File: src/rtl/program_counter_stack.sv
// Program counter with a hardware return-address stack for call/ret.
// Optional PC-relative jumps are enabled by defining PC_REL_EN.
module program_counter_stack #(
    parameter int WIDTH      = 8,
    parameter int DEPTH      = 4,
    parameter int STEP       = 1,
    parameter int RESET_ADDR = 0
) (
    input  logic                       clk,
    input  logic                       rst,
    input  logic                       up,
    input  logic                       jump,
    input  logic                       rel,
    input  logic                       call,
    input  logic                       ret,
    input  logic [WIDTH-1:0]           in,
    output logic [WIDTH-1:0]           PC_next,
    output logic [$clog2(DEPTH+1)-1:0] sp,
    output logic                       full,
    output logic                       empty,
    output logic                       err
);

    localparam int SP_W  = $clog2(DEPTH + 1);
    localparam int IDX_W = (DEPTH > 1) ? $clog2(DEPTH) : 1;

    localparam logic [WIDTH-1:0] STEP_W  = WIDTH'(STEP);
    localparam logic [WIDTH-1:0] RESET_W = WIDTH'(RESET_ADDR);
    localparam logic [SP_W-1:0]  DEPTH_W = SP_W'(DEPTH);

    logic [WIDTH-1:0] pc_reg,  pc_next;
    logic [SP_W-1:0]  sp_reg,  sp_next;
    logic             err_reg, err_next;
    logic             push;
    logic             full_w;
    logic             empty_w;
    logic [IDX_W-1:0] push_idx;
    logic [IDX_W-1:0] top_idx;
    logic [WIDTH-1:0] ret_addr;

    logic [WIDTH-1:0] stack_mem [DEPTH];

`ifndef PC_REL_EN
    // rel is kept on the port list so both builds instantiate identically.
    logic unused_rel;
    assign unused_rel = rel;
`endif

    assign full_w   = (sp_reg == DEPTH_W);
    assign empty_w  = (sp_reg == '0);
    assign push_idx = IDX_W'(sp_reg);
    assign top_idx  = IDX_W'(sp_reg - 1'b1);
    assign ret_addr = stack_mem[top_idx];

    // Fixed priority: jump > call > ret > up > hold (rst handled in the register).
    always_comb begin
        pc_next  = pc_reg;
        sp_next  = sp_reg;
        err_next = err_reg;
        push     = 1'b0;
        if (jump) begin
`ifdef PC_REL_EN
            if (rel) begin
                // Same-width add is equivalent to adding the sign-extended offset.
                pc_next = pc_reg + in;
            end else begin
                pc_next = in;
            end
`else
            pc_next = in;
`endif
        end else if (call) begin
            if (full_w) begin
                err_next = 1'b1;
            end else begin
                push    = 1'b1;
                sp_next = sp_reg + 1'b1;
                pc_next = in;
            end
        end else if (ret) begin
            if (empty_w) begin
                err_next = 1'b1;
            end else begin
                sp_next = sp_reg - 1'b1;
                pc_next = ret_addr;
            end
        end else if (up) begin
            pc_next = pc_reg + STEP_W;
        end
    end

    always_ff @(posedge clk) begin
        if (rst) begin
            pc_reg  <= RESET_W;
            sp_reg  <= '0;
            err_reg <= 1'b0;
        end else begin
            pc_reg  <= pc_next;
            sp_reg  <= sp_next;
            err_reg <= err_next;
        end
    end

    // Stack contents are not reset; entries above sp are don't-care.
    always_ff @(posedge clk) begin
        if (!rst && push) begin
            stack_mem[push_idx] <= pc_reg + STEP_W;
        end
    end

    assign PC_next = pc_reg;
    assign sp      = sp_reg;
    assign full    = full_w;
    assign empty   = empty_w;
    assign err     = err_reg;

endmodule
File: config.mk
export PLATFORM = ihp-sg13g2
export DESIGN_NAME = program_counter_stack
export DESIGN_NICKNAME = d
export VERILOG_FILES = /design/src/rtl/program_counter_stack.sv
export SDC_FILE = /design/constraint.sdc
export NUM_CORES = 1
export LEC_CHECK = 0
export BUFFER_PORTS_ARGS = -buffer_cell sg13g2_buf_2
export CAP_MARGIN = 10
export CORE_ASPECT_RATIO = 1.1
export CORE_MARGIN = 24
export CORE_UTILIZATION = 58
export DETAILED_ROUTE_END_ITERATION = 8
export PLACE_DENSITY = 0.79
export SYNTH_ARGS = -nofsm -noshare
export SYNTH_HDL_FRONTEND = slang
export SYNTH_SLANG_ARGS = --single-unit
File: constraint.sdc
create_clock -name clk -period 1.36 [get_ports clk]
set_input_delay 0.204 -clock clk [delete_from_list [all_inputs] [get_ports clk]]
set_output_delay 0.204 -clock clk [all_outputs]
set_load 0.1 [all_outputs]
; ---- After elaboration in Yosys (flattened, before gate mapping)
; Memory sizes are Yosys's and may differ from the RTL's.
; Cells that the tools add are included.
[word_totals]
elab_cells = 42
input_bits = 15
n_memories = 1
reg_bits = 12
out_inout_bits = 14
ram_bits = 32
[classes]
n_bitwise = 1
n_eq_ne = 6
mux = 19
addsub = 3
n_reduce_logical = 9
[mem_list]
columns = memory, words, width, rd, rd_ports_with_merged_regs, write_ports, line
row1 = stack_mem, 4, 8, 1, 0, 1, 41  ; logic [WIDTH-1:0] stack_mem [DEPTH];
[ops]
columns = op, count
row1 = 8-bit two-way mux, 6
row2 = 3-bit two-way mux, 4
row3 = 1-bit two-way mux, 9
row4 = 8-bit by 1-bit adder with 8-bit output (second input constant), 1
row5 = 4-bit AND reduction, 2
row6 = 2-bit != test (second input constant), 2
row7 = 4-bit != test (second input constant), 1
row8 = 2-bit nonzero test, 2
row9 = 4-bit nonzero test, 1
row10 = 3-bit by 1-bit adder with 3-bit output (second input constant), 1
row11 = 3-bit equality test (second input constant), 1
row12 = 3-bit logical NOT, 1
row13 = 3-bit != test (second input constant), 1
row14 = 3-bit AND reduction, 1
row15 = 3-bit by 1-bit subtractor with 3-bit output (second input constant), 1
row16 = 2-bit by 1-bit != test with 1-bit output (second input constant), 1
row17 = 1-bit logical AND, 1
row18 = 1-bit logical NOT, 1
row19 = 1-bit inverter, 1

; ---- Longest topological paths before layout
[logic_depth]
depth_word = 7
depth_mapped = 8
ltp_nobuf = 5

; ---- Worst setup path before layout
; OpenSTA, ideal clock, no wires.
[synth_path]
kind = register -> register
from = register sp_reg[0] (netlist: sp[0])
to = memory stack_mem[0][6]
arrival_ps = 2074
period_less_slack_ps = 2200
setup_ps = 126
path_stages_with_launch = 8
path_buffers = 3
path_slack_ps = -840
required_time_ps = 1234
path_cell_list = dfrbpq_1 -> buf_8 -> nor3_1 -> and2_1 -> buf_2 -> buf_8 -> nor2_1 -> a21oi_1
[synth_between]
elab_chain_len = 7
[synth_rtl]
columns = element, line
row1 = start: declaration, 32  ; logic [SP_W-1:0] sp_reg, sp_next;
row2 = start signal: assignment, 99  ; sp_reg <= sp_next;
row3 = 3-bit equality test, 49  ; assign full_w = (sp_reg == DEPTH_W);
row4 = 1-bit two-way mux, 73  ; if (full_w) begin
row5 = 1-bit two-way mux, 72  ; end else if (call) begin
row6 = 1-bit two-way mux, 61  ; if (jump) begin
row7 = 1-bit logical AND, 106  ; if (!rst && push) begin
row8 = 1-bit two-way mux, 106
row9 = 1-bit two-way mux (not written as such), 107  ; stack_mem[push_idx] <= pc_reg + STEP_W;
row10 = end: declaration, 41
; Several ways; a longest one is shown, not always the timed one.

; ---- Worst setup path in the final report
[layout_path]
from = register sp_reg[1] (netlist: sp[1])
to = output empty
[layout_between]
elab_chain_len = 1
[layout_rtl]
columns = element, line
row1 = 3-bit logical NOT, 50  ; assign empty_w = (sp_reg == '0);
row2 = end: declaration, 20  ; output logic empty,
; Every way passes these cells.

==> results.toml <==
[finish]
final_cells = 338
layout_commonest_cell = "tiehi"
final_nets = 348
fin_util_pct = 69.7
layout-drive-gt1-share_pct = 15.1
layout_common_cells = "tiehi, dfrbpq_1, nor2_1, a21oi_1, buf_2"
largest_register_ffs = 32
design_area_um2 = 5030
synthToLayoutAreaGrowth_pct = 13.5
fillers = 351
antennaDiodeCount = 0

[job]
cap_viol_max_count = 0

[cts]
cts_resized = 0
insertion_delay_ps = 230
cts_setup_buffers = 0
clk_pin_slew_worst_paths_ps = 40
numCtsBuffers = 9
clk_path_buf_depth = 2
h-tree-depth = 3
cts_tree = "built"
cts_sinks = 44
cts-root-buf = "buf_4"
hold_buffers = 0

[pwr]
ir_worst_vdd_mv = 4.14
p_leak_nw = 161
power.density_nw_per_um2 = 750
total_power_mw = 3.77

[place]
portBuffers = 27
place_hpwl_um = 6000
dpl_cell_area_um2 = 4860
dp.cells = 322
gp_congestion = 0.514
post-place-ws_ps = 105

[worst_setup_path]
cp_top_family = "buffers and inverters"
path_buf_inv = 2
path_depth = 3
arrival_ps = 960
startpoint = "sp[1]"
crit_slowest_cell = "dfrbpq_2"
timing.rr.end = "stack_mem[1][6]"
start_kind = "register"
critical_path.max_stage_delay_ps = 240
worstPathRequired_ps = 1160
cp-end-kind = "output port"
reg2reg_from = "PC_next[2]"
crit_path_max_fanout = 8
r2r_slack_ps = 190
endpoint = "empty"
critPathKind = "register to output port"
crit_chain = "buf_1 > nor3_2 > buf_2"
reg2reg_depth = 4

[sta]
fin_crit_ps = 1170
setup_tns_ps = 0
clock_skew_ps = 3.43
slew_viol_final = 0
rsz0062_at_grt = "false"
setup_viol = 0
layout_setup_ws_ps = 193
fmax_ghz = 0.857
worstMarginPinSlew_ps = 305
fin_crit_sh_pct = 85.8
drv_fanout = 0
hold_ws_ps = 158
slew_headroom_pct = 87.9
hold_violations = 0

[synth]
syn_area_per_cell_um2 = 17.8
synth.yosys.seq_area_share_pct = 48.6
yosys_register_bits = 44
netlist_instances = 249
syn-cell-area_um2 = 4430
ys_warn_count = 1
synth.distinct_cells = 30

[global_route]
grt_pass1_vias = 1974
grt_pass1_wl_um = 12000
grt_remaining_overflow = 0
grt_antenna_before_repair = 0
grt_util_all_layers_pct = 5.79
grt_max_degree = 9

[die]
die_height_um = 140
taps = 0
die_w_um = 131
start_util_pct = 61.4
rows = 23
core_um2 = 7220
die_area_um2 = 18400
ios = 29

[drt]
routed_wirelength_um = 7470
ant_nets = 0
vias = 1933
first_iter_violations = 118
drt_pass1_iterations = 4
detail_route.wl_per_cell_um = 22.1
via_per_inst = 5.72
drc = 0

[worst_hold_path]
min-delay-start = "rst"
hp-class = "primary input to register"

[outcome]
outcome = "finished clean"
-- layout make-up --
cell class	count	area [µm²]	area share [%]
Sequential cell	44	2160	43.0
Multi-Input combinational cell	176	1900	37.8
Timing Repair Buffer	48	419	8.33
Tie cell	44	319	6.35
Clock buffer	12	152	3.03
Inverter	10	56.2	1.12
Clock inverter	4	21.8	0.433
-- Yosys cell counts (all sizes together) --
master / instances / share of area, %
a21oi: 32 / 6.5
and3: 1 / 0.29
nor2: 39 / 6.4
xnor2: 10 / 3.3
nand2: 18 / 2.9
nor3: 6 / 1.4
nor4: 1 / 0.25
buf: 18 / 7.5
o21ai: 18 / 3.7
nor2b: 4 / 0.82
or3: 1 / 0.29
a21o: 1 / 0.33
mux4: 7 / 6.0
or2: 2 / 0.41
and2: 7 / 1.4
dfrbpq: 44 / 49
nand2b: 4 / 0.82
tiehi: 1 / 0.16
a221oi: 9 / 2.9
nand3: 7 / 1.4
mux2: 5 / 2.0
nand4: 2 / 0.49
xor2: 2 / 0.65
inv: 10 / 1.3
-- worst register-to-register path: stages, from the launching register on --
cell and delay (ps):
dfrbpq_1 240, nand3_1 230, nor3_2 200, xnor2_1 260, a21oi_1 110
-- worst min path at each step --
| stage | to | depth (start not counted) | slack, ps |
|---|---|---|---|
| after floorplan | PC_next[5] | 1 | 260 |
| after global placement | stack_mem[3][5] | 2 | 270 |
| after detailed placement | stack_mem[3][5] | 2 | 280 |
| after CTS | err | 2 | 150 |
| after global routing | err | 2 | 140 |
| final | err | 2 | 160 |
-- routing by layer --
metal / vias to the layer above / global-route usage, % / routed length, µm
Metal2: 854 / 14.9 / 4030
Metal3: 48 / 8.93 / 3210
Metal1: 1031 / - / -
Metal5: - / 0 / 0
Metal4: 0 / 0.0752 / 219
-- cell families after synthesis --
| logic type | count (synthesis) | share of synthesized area [%] |
|---|---|---|
| AND/OR/NAND/NOR | 92 | 16.9 |
| AO/OA/AOI/OAI | 60 | 13.5 |
| flip-flops | 44 | 48.6 |
| buffers and inverters | 28 | 8.80 |
| XOR/XNOR | 12 | 3.93 |
| multiplexers | 12 | 8.06 |
| other | 1 | 0.164 |
-- power by group --
part           total, mW  internal (mW)  switching (mW)
Clock              0.567          0.277           0.290
Combinational      0.780          0.313           0.466
Sequential          2.43           2.27           0.159
Note: power is estimated with default switching activity, not from simulation.
